<file path="config.mk">
export PLATFORM = asap7
export DESIGN_NAME = lcd_msg_seq
export DESIGN_NICKNAME = d
export VERILOG_FILES = /design/src/rtl/lcd_msg_seq_pkg.sv /design/src/rtl/lcd_refresh_tick.sv /design/src/rtl/lcd_msg_seq.sv
export SDC_FILE = /design/constraint.sdc
export NUM_CORES = 1
export LEC_CHECK = 0
export BUFFER_PORTS_ARGS = -buffer_cell BUFx2_ASAP7_75t_R
export CAP_MARGIN = 20
export CORE_MARGIN = 1
export CORE_UTILIZATION = 45
export CORNER = BC
export DETAILED_ROUTE_END_ITERATION = 10
export PLACE_DENSITY_LB_ADDON = 0.15
export SLEW_MARGIN = 15
export SYNTH_ARGS = -nofsm -noshare
export SYNTH_HDL_FRONTEND = slang
export SYNTH_SLANG_ARGS = --single-unit
</file>
<file path="constraint.sdc">
# times in ps, capacitances in fF
create_clock -name clk -period 891 [get_ports clk]
set_input_delay 44.55 -clock clk [delete_from_list [all_inputs] [get_ports clk]]
set_output_delay 44.55 -clock clk [all_outputs]
set_load 5 [all_outputs]
</file>
<file path="src/rtl/lcd_msg_seq_pkg.sv">
// Shared definitions for the LCD message sequencer: FSM state encoding,
// HD44780-style DDRAM address commands and the blank character.
package lcd_msg_seq_pkg;

    typedef enum logic [2:0] {
        IDLE      = 3'd0,
        LINE0_CMD = 3'd1,
        LINE0_CHR = 3'd2,
        LINE1_CMD = 3'd3,
        LINE1_CHR = 3'd4,
        DONE      = 3'd5
    } state_t;

    localparam logic [7:0] LCD_CMD_LINE0  = 8'h80;
    localparam logic [7:0] LCD_CMD_LINE1  = 8'hC0;
    localparam logic [7:0] LCD_CHAR_BLANK = 8'h20;

    // Flat buffer index for a (line, column) pair.
    function automatic logic [4:0] buf_index(input logic line, input logic [4:0] col,
                                             input logic [4:0] cols);
        return line ? (cols + col) : col;
    endfunction

endpackage

</file>
<file path="src/rtl/lcd_refresh_tick.sv">
// Free-running refresh divider: counts 0..REFRESH_DIV-1 and wraps,
// raising tick for the single cycle the terminal count is held.
module lcd_refresh_tick #(
    parameter int REFRESH_DIV = 10000
) (
    input  logic clk,
    input  logic rst,
    output logic tick
);

    localparam int CW = $clog2(REFRESH_DIV);
    localparam logic [CW-1:0] TERM = CW'(REFRESH_DIV - 1);

    logic [CW-1:0] cnt_q, cnt_d;

    // Next count: wrap to zero after the terminal count.
    always_comb begin
        cnt_d = cnt_q + 1'b1;
        if (cnt_q == TERM) cnt_d = '0;
    end

    // Counter register.
    always_ff @(posedge clk or posedge rst) begin
        if (rst) cnt_q <= '0;
        else     cnt_q <= cnt_d;
    end

    assign tick = (cnt_q == TERM);

endmodule

</file>
<file path="src/rtl/lcd_msg_seq.sv">
// LCD message sequencer: holds a 2-line character buffer written by a host
// and, on every refresh tick, streams one frame of driver words
// (line-0 address command, COLS characters, line-1 address command,
// COLS characters) over a valid/ready handshake.
// Optional build macro LCD_MSG_SEQ_DIRTY_EN: only refresh when the buffer
// has been written since the last frame started.
module lcd_msg_seq
    import lcd_msg_seq_pkg::*;
#(
    parameter int REFRESH_DIV = 10000,
    parameter int COLS        = 16
) (
    input  logic       clk,
    input  logic       rst,
    input  logic       wr_en,
    input  logic [4:0] wr_addr,
    input  logic [7:0] wr_char,
    output logic       out_valid,
    input  logic       out_ready,
    output logic       out_rs,
    output logic [7:0] out_data,
    output logic       busy,
    output logic       frame_done
);

    localparam int         NCHR  = 2 * COLS;
    localparam logic [4:0] COLS5 = 5'(COLS);
    localparam logic [4:0] LAST  = 5'(COLS - 1);

    // ------------------------------------------------------------------
    // Character buffer
    // ------------------------------------------------------------------
    logic [NCHR-1:0][7:0] char_q, char_d;
    logic                 wr_ok;

    assign wr_ok = wr_en && ({1'b0, wr_addr} < 6'(NCHR));

    // Host write port; out-of-range addresses are dropped.
    always_comb begin
        char_d = char_q;
        if (wr_ok) char_d[wr_addr] = wr_char;
    end

    // Buffer storage, cleared to blanks on reset.
    always_ff @(posedge clk or posedge rst) begin
        if (rst) char_q <= {NCHR{LCD_CHAR_BLANK}};
        else     char_q <= char_d;
    end

    // ------------------------------------------------------------------
    // Refresh tick
    // ------------------------------------------------------------------
    logic tick;

    lcd_refresh_tick #(
        .REFRESH_DIV(REFRESH_DIV)
    ) u_tick (
        .clk (clk),
        .rst (rst),
        .tick(tick)
    );

    // ------------------------------------------------------------------
    // Frame gating
    // ------------------------------------------------------------------
    logic start_ok;
    logic frame_start;

`ifdef LCD_MSG_SEQ_DIRTY_EN
    logic dirty_q, dirty_d;

    // A write wins over the clear so a write landing on the frame-start
    // cycle still schedules another refresh.
    always_comb begin
        dirty_d = dirty_q;
        if (frame_start) dirty_d = 1'b0;
        if (wr_ok)       dirty_d = 1'b1;
    end

    // Dirty flag; set out of reset so the first tick paints the blanks.
    always_ff @(posedge clk or posedge rst) begin
        if (rst) dirty_q <= 1'b1;
        else     dirty_q <= dirty_d;
    end

    assign start_ok = dirty_q;
`else
    assign start_ok = 1'b1;
`endif

    // ------------------------------------------------------------------
    // Frame FSM with registered output word
    // ------------------------------------------------------------------
    state_t     state_q, state_d;
    logic [4:0] col_q, col_d;
    logic       ov_q, ov_d;
    logic       rs_q, rs_d;
    logic [7:0] data_q, data_d;
    logic       accept;
    logic [4:0] col_nxt;

    assign accept  = ov_q && out_ready;
    assign col_nxt = col_q + 5'd1;

    // Next state and next presented word. The character byte is captured
    // into data_q when its word is first presented, so later host writes
    // (including one on the same edge) cannot disturb a held word.
    always_comb begin
        state_d     = state_q;
        col_d       = col_q;
        ov_d        = ov_q;
        rs_d        = rs_q;
        data_d      = data_q;
        frame_start = 1'b0;
        case (state_q)
            IDLE: begin
                if (tick && start_ok) begin
                    state_d     = LINE0_CMD;
                    col_d       = '0;
                    ov_d        = 1'b1;
                    rs_d        = 1'b0;
                    data_d      = LCD_CMD_LINE0;
                    frame_start = 1'b1;
                end
            end
            LINE0_CMD: begin
                if (accept) begin
                    state_d = LINE0_CHR;
                    col_d   = '0;
                    rs_d    = 1'b1;
                    data_d  = char_q[buf_index(1'b0, 5'd0, COLS5)];
                end
            end
            LINE0_CHR: begin
                if (accept) begin
                    if (col_q == LAST) begin
                        state_d = LINE1_CMD;
                        col_d   = '0;
                        rs_d    = 1'b0;
                        data_d  = LCD_CMD_LINE1;
                    end else begin
                        col_d  = col_nxt;
                        data_d = char_q[buf_index(1'b0, col_nxt, COLS5)];
                    end
                end
            end
            LINE1_CMD: begin
                if (accept) begin
                    state_d = LINE1_CHR;
                    col_d   = '0;
                    rs_d    = 1'b1;
                    data_d  = char_q[buf_index(1'b1, 5'd0, COLS5)];
                end
            end
            LINE1_CHR: begin
                if (accept) begin
                    if (col_q == LAST) begin
                        state_d = DONE;
                        col_d   = '0;
                        ov_d    = 1'b0;
                        rs_d    = 1'b0;
                        data_d  = 8'h00;
                    end else begin
                        col_d  = col_nxt;
                        data_d = char_q[buf_index(1'b1, col_nxt, COLS5)];
                    end
                end
            end
            DONE: begin
                state_d = IDLE;
            end
            default: begin
                state_d = IDLE;
                ov_d    = 1'b0;
                rs_d    = 1'b0;
                data_d  = 8'h00;
            end
        endcase
    end

    // FSM, column and output word registers.
    always_ff @(posedge clk or posedge rst) begin
        if (rst) begin
            state_q <= IDLE;
            col_q   <= '0;
            ov_q    <= 1'b0;
            rs_q    <= 1'b0;
            data_q  <= 8'h00;
        end else begin
            state_q <= state_d;
            col_q   <= col_d;
            ov_q    <= ov_d;
            rs_q    <= rs_d;
            data_q  <= data_d;
        end
    end

    assign out_valid  = ov_q;
    assign out_rs     = rs_q;
    assign out_data   = data_q;
    assign busy       = (state_q != IDLE);
    assign frame_done = (state_q == DONE);

endmodule

</file>
==> results of run 1 <==
## per-stage QoR
| step | power [mW] | cell area [µm²] |
|---|---|---|
| floorplan | 0.8997 | 241.0 |
| global placement | 0.9205 | 237.8 |
| detailed placement | 0.9218 | 237.8 |
| CTS | 1.275 | 244.0 |
| global route | 1.307 | 244.0 |
| finish | 1.274 | 244.0 |
## state kept, by name, indices dropped and copies added (netlist names)
signal        cells
char_q          256
col_q             5
out_rs            1
state_q           3
out_data          8
u_tick.cnt_q     14
out_valid         1
## worst reg2reg max path, stage delays in order (launching register included)
cell and delay (ps):
DFFASRHQNx1 88, BUFx6f 41, OAI21x1 112, NAND2x2 40, OR3x1 29, AO32x1 28, OA221x2 30, OR3x1 20
OA22x2 19
## power breakdown
group	internal (mW)	switching [mW]	leakage [nW]
clock network	0.188	0.169	5.96
logic	0.171	0.128	86.6
registers	0.554	0.0637	35.5
## cells in the mapped netlist, types with 6 or more instances
library cell  instances  area, µm²
AOI211x1              9      1.575
AO221x1               9      1.312
AOI21x1              14      1.633
AND4x1                7     0.7144
OA211x2              55      6.415
AO222x2               8      1.400
AO32x1               31      3.616
NAND2x1             289      25.28
OA31x2                6      1.312
AO22x1                6     0.7873
AO21x1               77      6.736
OR3x1                34      2.974
AND3x1               22      1.925
OR4x1                12      1.225
OAI21x1              23      2.683
OA21x2              286      29.19
AND2x2               32      2.799
NOR2x1               11     0.9623
INVx1                89      3.893
OR2x2                35      3.062
OA22x2               17      2.479
BUFx2               112      8.165
XOR2x2                7      1.123
BUFx3                10     0.8748
DFFASRHQNx1         288      109.2
## final timing paths
path                                         start                       to  slack, ps
max in group asynchronous                      rst   char_q[13]$_DFFE_PP1P_        692
max                           col_q[0]$_DFFE_PP0P_  out_data[5]$_DFFE_PP0P_        480
min reg2reg                char_q[111]$_DFFE_PP0P_  char_q[111]$_DFFE_PP0P_         40
min                                            rst  char_q[233]$_DFFE_PP0P_          8
min in group clk                         out_ready       out_rs$_DFFE_PP0P_         18
max reg2reg                   col_q[0]$_DFFE_PP0P_  out_data[5]$_DFFE_PP0P_        480
## cell families (layout without fill, tap and decap cells)
logic type,after synthesis,after routing,share of synthesized area
AOI/OAI and AO/OA,556,556,0.2707
and+or+nand+nor,451,451,0.1766
DFF,288,288,0.4778
buffers and inverters,225,153,0.06554
xor gates and xnor gates,13,13,0.009189
other,1,288,0.0001914
## area by class of cell
cell class	instances	area, µm²	share of cell area
repair buffers	36	2.901	0.01189
inverters	92	4.097	0.01679
clock inverters	1	0.1021	0.0004183
multi-input cells	1020	104.3	0.4274
flip-flops and latches	288	109.2	0.4474
well taps	166	4.841	0.01984
tie cells	288	12.60	0.05163
clock buffers	24	6.007	0.02462
## metal layers
metal | GRT usage | up-vias
M6 | 0 | 0
M1 | - | 5391
M2 | 0.2903 | 9236
M7 | 0 | -
M3 | 0.2144 | 1035
M5 | 0.01413 | 0
M4 | 0.01297 | 63
## repair_timing
action,CTS,global route
hold endpoints to repair,20,0
setup endpoints to repair,0,0
hold buffers,1,0
resized for setup,0,0
==> flow_metrics.tcl, run 1 <==
set metrics [dict create \
    dp_cells 1889 \
    cpLargestDelayFamily "compound AO/OA/AOI/OAI gates" \
    reg2regPathDepth 8 \
    final-hold-violation-count 0 \
    dp.final_hpwl_um 3494 \
    worstSetupStartpointType "flop" \
    critical_path.cell_chain "BUFx6f -> OAI21x1 -> NAND2x2 -> OR3x1 -> AO32x1 -> OA221x2 -> OR3x1 -> OA22x2" \
    vias 15730 \
    final_util 0.4847 \
    path_buf_inv 1 \
    fp.dieW_um 24.53 \
    synth.distinct_cells 46 \
    cts_setup_buffers 0 \
    synthCells 1534 \
    synth_warnings 1 \
    grt_pass1_wl_um 8221 \
    vias_per_cell 8.211 \
    finalNonFillerCells 1915 \
    worstMarginPinSlew_ps 256.2 \
    clk_latency_ps 65 \
    layout_commonest_cell "NAND2x1" \
    die_h_um 24.53 \
    final_antenna_net_count 0 \
    io_pins 29 \
    dr.first_iter.drc_count 644 \
    cts-buffers-inserted 17 \
    drt_pass1_iterations 4 \
    wl_m2_um 2249 \
    cts.clk_slew.worst_paths_ps 13 \
    grt_max_degree 114 \
    wl_um 5555 \
    dr_wl_m4_um 540 \
    dieArea_um2 601.9 \
    final.fill_count 2514 \
    grt_usage 0.1085 \
    max-slew-margin-rel 0.1995 \
    cts_tree "done" \
    port_buffers 28 \
    cp_slowest_cell "DFFASRHQNx1" \
    grt_pass1_vias 13010 \
    cts.sink_count 288 \
    status "complete, no violations" \
    vdd_drop_max_mv 1.958 \
    seq_area_frac_synth 0.4778 \
    fin_crit_sh 0.4614 \
    htreeDepth 1 \
    async_reset_ff_frac 1.000 \
    syn_to_final_growth_pct 6.796 \
    cp.depth 8 \
    cap_viol_max_count 0 \
    arrival_ps 471 \
    top_layer_used "M5" \
    diodes 0 \
    slew_violations 0 \
    ys.flop_type "DFFASRHQNx1" \
    cp.required_ps 951 \
    cpMostUsedCell "OR3x1" \
    tns_ps 0 \
    initial_core_util 0.4539 \
    skew_ps 5.010 \
    crit_path_max_incr_delay_ps 88 \
    rsz0062_at_grt "false" \
    critPathKind "flop to flop" \
    critPathMaxFanout 71 \
    hold_path_class "input port to async pin" \
    grt_overflow 0 \
    p_leak_nw 128.0 \
    power.density_nw_per_um2 5219 \
    fmax_ghz 2.432 \
    pre_cts_ws_ps 503.2 \
    synth.avg_cell_area_um2 0.1489 \
    setup_viol 0 \
    rows 83 \
    fin_crit_ps 411.1 \
    yosys_register_bits 288 \
    final_cell_mix "NAND2x1 (289), DFFASRHQNx1 (288), TIEHIx1 (288)" \
    fin_nets 1760 \
    avgRoutedWirePerCell_um 2.901 \
    fin_hold_ws_ps 7.855 \
    gp_congestion 0.5808 \
    drt_drc_violations_left 0 \
    cts_root_buf "BUFx8" \
    m3_wirelength_um 2684 \
    cts_buffer_depth 3 \
    synthesis.area_um2 228.5 \
    endpoint_kind "flop" \
    core_area_um2 503.4 \
    final_layout_size_suffix_gt1_frac 0.3042 \
    fin_ws_ps 479.9 \
]
(Power assumes the default switching activity.)
==> inputs of run 2 (changes only) <==
clock period = 430 ps   (was 891 ps; I/O delays follow)
==> flow_metrics.tcl, run 2 (same netlist as run 1, synthesis figures left out) <==
set metrics [dict create \
    final_area_um2 245.9 \
    fp.dieW_um 24.53 \
    status "complete, no violations" \
    grt_pass1_vias 13070 \
    cts_root_buf "BUFx8" \
    largest_reg_flops 256 \
    cpLargestDelayFamily "compound AO/OA/AOI/OAI gates" \
    cts_resized 0 \
    setup_viol 0 \
    critical_path.cell_chain "BUFx6f -> OA211x2 -> OR3x1 -> AO32x1 -> OR2x2 -> AO32x1 -> AO21x1" \
    htreeDepth 1 \
    dp.final_hpwl_um 3680 \
    arrival_ps 412 \
    cap_viol_max_count 0 \
    fin_hold_ws_ps 4.650 \
    cts-buffers-inserted 17 \
    syn_to_final_growth_pct 7.613 \
    avgRoutedWirePerCell_um 2.904 \
    vdd_drop_max_mv 5.002 \
    fin_crit_sh 0.8181 \
    fin_crit_ps 351.8 \
    skew_ps 5.168 \
    cp.required_ps 490 \
    final_cell_mix "NAND2x1 (289), DFFASRHQNx1 (288), TIEHIx1 (288)" \
    dr.first_iter.drc_count 438 \
    critPathMaxFanout 77 \
    final_util 0.4884 \
    critPathKind "flop to flop" \
    grt_pass1_wl_um 8336 \
    max-slew-margin-rel 0.3380 \
    gp_congestion 0.6112 \
    slew_violations 0 \
    grt_max_degree 90 \
    dieArea_um2 601.9 \
    core_area_um2 503.4 \
    cp_slowest_cell "OA211x2" \
    initial_core_util 0.4539 \
    worstMarginPinSlew_ps 211.9 \
    combinationalPowerShare 0.230 \
    grt_usage 0.1098 \
    power.density_nw_per_um2 11040 \
    grt_overflow 0 \
    p_int_mw 1.943 \
    final_antenna_net_count 0 \
    place_area_um2 238.6 \
    clk_latency_ps 67 \
    cpMostUsedCell "AO32x1" \
    hold_path_class "input port to flop" \
    path_buf_inv 1 \
    cts_setup_buffers 0 \
    rows 83 \
    endpoint_kind "flop" \
    wl_um 5599 \
    cts_buffer_depth 3 \
    cts.clk_slew.worst_paths_ps 13 \
    cts.sink_count 288 \
    final-hold-violation-count 0 \
    final_layout_size_suffix_gt1_frac 0.3093 \
    port_buffers 28 \
    p_leak_nw 129.9 \
    io_pins 29 \
    layout_commonest_cell "NAND2x1" \
    fin_nets 1769 \
    vias 15760 \
    fmax_ghz 2.843 \
    rsz0062_at_grt "false" \
    die_h_um 24.53 \
    ctsHoldBuffers 3 \
    seq_power_share 0.472 \
    cts_tree "done" \
    top_register "char_q" \
    diodes 0 \
    switching_share 0.2840 \
    worstSetupStartpointType "flop" \
    drt_pass1_iterations 4 \
    tns_ps 0 \
    drt_drc_violations_left 0 \
    vias_per_cell 8.176 \
    switchingPower_uw 770.9 \
    total_power_mw 2.714 \
    clockPowerShare 0.298 \
    crit_path_max_incr_delay_ps 78 \
]
[run 2: power by group through the flow]
stage | logic, mW | clock network (mW) | registers (mW)
finish | 0.625 | 0.808 | 1.28
global route | 0.653 | 0.839 | 1.29
CTS | 0.620 | 0.813 | 1.28
detailed placement | 0.617 | 0 | 1.30
global placement | 0.613 | 0 | 1.30
floorplan | 0.554 | 0 | 1.29
[run 2: routing by layer]
| metal | part of all wire | global-route usage | up-vias | wire length (µm) |
|---|---|---|---|---|
| M1 | - | - | 5413 | - |
| M7 | 0 | 0 | - | 0 |
| M3 | 0.49 | 0.2177 | 1006 | 2735 |
| M2 | 0.41 | 0.2921 | 9289 | 2292 |
| M5 | 0.011 | 0.01240 | 0 | 63 |
| M6 | 0 | 0 | 0 | 0 |
| M4 | 0.091 | 0.01532 | 55 | 508 |
[run 2: final timing paths]
path / startpoint / end / slack (ps) / cells past startpoint
max: col_q[1]$_DFFE_PP0P_ / out_data[0]$_DFFE_PP0P_ / 78 / 7
min: out_ready / out_rs$_DFFE_PP0P_ / 5 / 4
max reg2reg: col_q[1]$_DFFE_PP0P_ / out_data[0]$_DFFE_PP0P_ / 78 / 7
min reg2reg: char_q[103]$_DFFE_PP0P_ / char_q[103]$_DFFE_PP0P_ / 40 / 1
max in group asynchronous: rst / char_q[221]$_DFFE_PP1P_ / 282 / 6
min in group asynchronous: rst / char_q[142]$_DFFE_PP0P_ / 8 / 5
[run 2: layout make-up]
type / count / area, µm²
clock buffer: 25 / 6.663
clock inverter: 4 / 0.3499
fill: 2526 / 257.5
inverter: 92 / 4.141
multi-input combinational: 1020 / 104.3
sequential: 288 / 109.2
tap: 166 / 4.841
tie: 288 / 12.60
timing repair buffer: 45 / 3.820
[run 2: stage by stage]
stage          std cells  setup WS [ps]
2_1_floorplan       1821          14.62
3_3_place_gp        1895          122.7
3_5_place_dp        1895          119.5
4_1_cts             1927          116.9
5_1_grt             1928          88.71
6_report            1928          78.20
[run 2: worst min-delay path, delay by kind of cell]
| kind | cells | cell delay [ps] |
|---|---|---|
| buffers and inverters | 2 | 22 |
| AND/OR/NAND/NOR | 1 | 20 |
| AO/OA/AOI/OAI | 1 | 18 |
==> inputs of run 3 (changes only) <==
clock period = 330 ps   (was 430 ps; I/O delays follow)
==> flow_metrics.tcl, run 3 (same netlist as run 1, synthesis figures left out) <==
set metrics [dict create \
    fin_crit_ps 301.5 \
    rrSetupSlack_ps 28 \
    cpLargestDelayFamily "compound AO/OA/AOI/OAI gates" \
    final_util 0.4926 \
    rsz0062_at_grt "false" \
    path_buf_inv 1 \
    seqCellArea_um2 109.2 \
    max-slew-margin-rel 0.5619 \
    dp_cells 1917 \
    failed_checks "negative hold slack" \
    status "finished with violations" \
    dieArea_um2 601.9 \
    drt_pass1_iterations 4 \
    cp.required_ps 391 \
    cts_tree "done" \
    total_power_mw 3.515 \
    hold_path_class "input port to flop" \
    multiInputGateArea_um2 104.3 \
    power.density_nw_per_um2 14170 \
    initial_core_util 0.4539 \
    tns_ps 0 \
    layout_commonest_cell "NAND2x1" \
    cts_setup_buffers 0 \
    critical_path.cell_chain "BUFx3 -> OAI21x1 -> AO21x1 -> AO222x2 -> AO32x1 -> AO33x2 -> OR3x1 -> OA22x2" \
    dp.final_hpwl_um 3709 \
    endpoint_kind "flop" \
    pre_cts_ws_ps 39.80 \
    finalNonFillerCells 1953 \
    cts.sink_count 288 \
    worstMarginPinSlew_ps 140.2 \
    grt_pass1_vias 13430 \
    die_h_um 24.53 \
    largest_reg_flops 256 \
    final.fill_count 2606 \
    grt_overflow 0 \
    wl_m2_um 2214 \
    grt_usage 0.1093 \
    htreeDepth 1 \
    diodes 0 \
    vdd_drop_max_mv 6.480 \
    final_cell_mix "NAND2x1 (289), DFFASRHQNx1 (288), TIEHIx1 (288)" \
    cts-buffers-inserted 17 \
    drt_drc_violations_left 0 \
    rows 83 \
    wl_um 5598 \
    cap_viol_max_count 0 \
    worstSetupStartpointType "flop" \
    port_buffers 28 \
    m3_wirelength_um 2665 \
    avgRoutedWirePerCell_um 2.866 \
    vias_per_cell 8.195 \
    final_antenna_net_count 0 \
    critPathMaxFanout 41 \
    fin_ws_ps 28.46 \
    fmax_ghz 3.316 \
    syn_to_final_growth_pct 8.532 \
    grt_pass1_wl_um 8336 \
    skew_ps 7.835 \
    critPathKind "flop to flop" \
    vias 16010 \
    io_pins 29 \
    gp_congestion 0.6025 \
    final_layout_size_suffix_gt1_frac 0.3190 \
    dr_wl_m4_um 617 \
    grt_max_degree 50 \
    final-hold-violation-count 1 \
    arrival_ps 363 \
    cts_root_buf "BUFx8" \
    cts.clk_slew.worst_paths_ps 18 \
    slew_violations 0 \
    dr.first_iter.drc_count 411 \
    p_leak_nw 132.8 \
    fin_nets 1794 \
    core_area_um2 503.4 \
    fp.dieW_um 24.53 \
    cp_slowest_cell "DFFASRHQNx1" \
    crit_path_max_incr_delay_ps 66 \
    fin_hold_ws_ps -0.5837 \
    cts_buffer_depth 3 \
    setup_viol 0 \
    clk_latency_ps 69 \
    fin_crit_sh 0.9138 \
    top_register "char_q" \
]
run 3: power by group:
group          leakage [nW]  switching, mW  internal (mW)
Sequential             35.5          0.175           1.49
Clock                  6.65          0.473          0.563
Combinational          90.7          0.344          0.466
run 3: path summary, 6_finish.rpt:
kind                                      endpoint  cells past startpoint                    start
hold / removal             char_q[120]$_DFFE_PP0P_                      2               wr_char[0]
min in group asynchronous  char_q[245]$_DFFE_PP1P_                      5                      rst
setup / recovery           out_data[1]$_DFFE_PP0P_                      8     col_q[0]$_DFFE_PP0P_
hold reg to reg            char_q[103]$_DFFE_PP0P_                      1  char_q[103]$_DFFE_PP0P_
setup reg to reg           out_data[1]$_DFFE_PP0P_                      8     col_q[0]$_DFFE_PP0P_
max in group asynchronous   char_q[45]$_DFFE_PP1P_                      6                      rst
run 3: worst register-to-register path, delay by kind of cell, from the launching register on:
| kind | cells | stage delay, ps |
|---|---|---|
| AO/OA/AOI/OAI | 6 | 163 |
| buffers and inverters | 1 | 48 |
| flip-flops | 1 | 66 |
| AND/OR/NAND/NOR | 1 | 20 |
run 3: per-stage QoR:
stage	hold WS (ps)	cell area, µm²
floorplan	17.99	241.1
global placement	37.17	240.6
detailed placement	38.41	240.6
CTS	0.1167	247.8
global route	1.043	248.0
finish	-0.5837	248.0
run 3: timing repair:
item	CTS	global route
endpoints found under the hold margin	70	2
endpoints found under the setup margin	0	0
resized for setup	0	0
hold buffers	5	2
run 3: layout make-up:
type	instances	share of cell area
multi-input cells	1020	0.4206
clock inverters	2	0.0008231
well taps	166	0.01952
repair buffers	70	0.02452
flip-flops and latches	288	0.4403
inverters	92	0.01670
clock buffers	27	0.02681
tie cells	288	0.05080
run 3: layer usage:
metal | part of all wire | global-route usage | vias to the layer above
M7 | 0 | 0 | -
M5 | 0.018 | 0.01585 | 0
M6 | 0 | 0 | 0
M3 | 0.48 | 0.2140 | 1116
M4 | 0.11 | 0.02181 | 89
M2 | 0.40 | 0.2850 | 9336
M1 | - | - | 5464
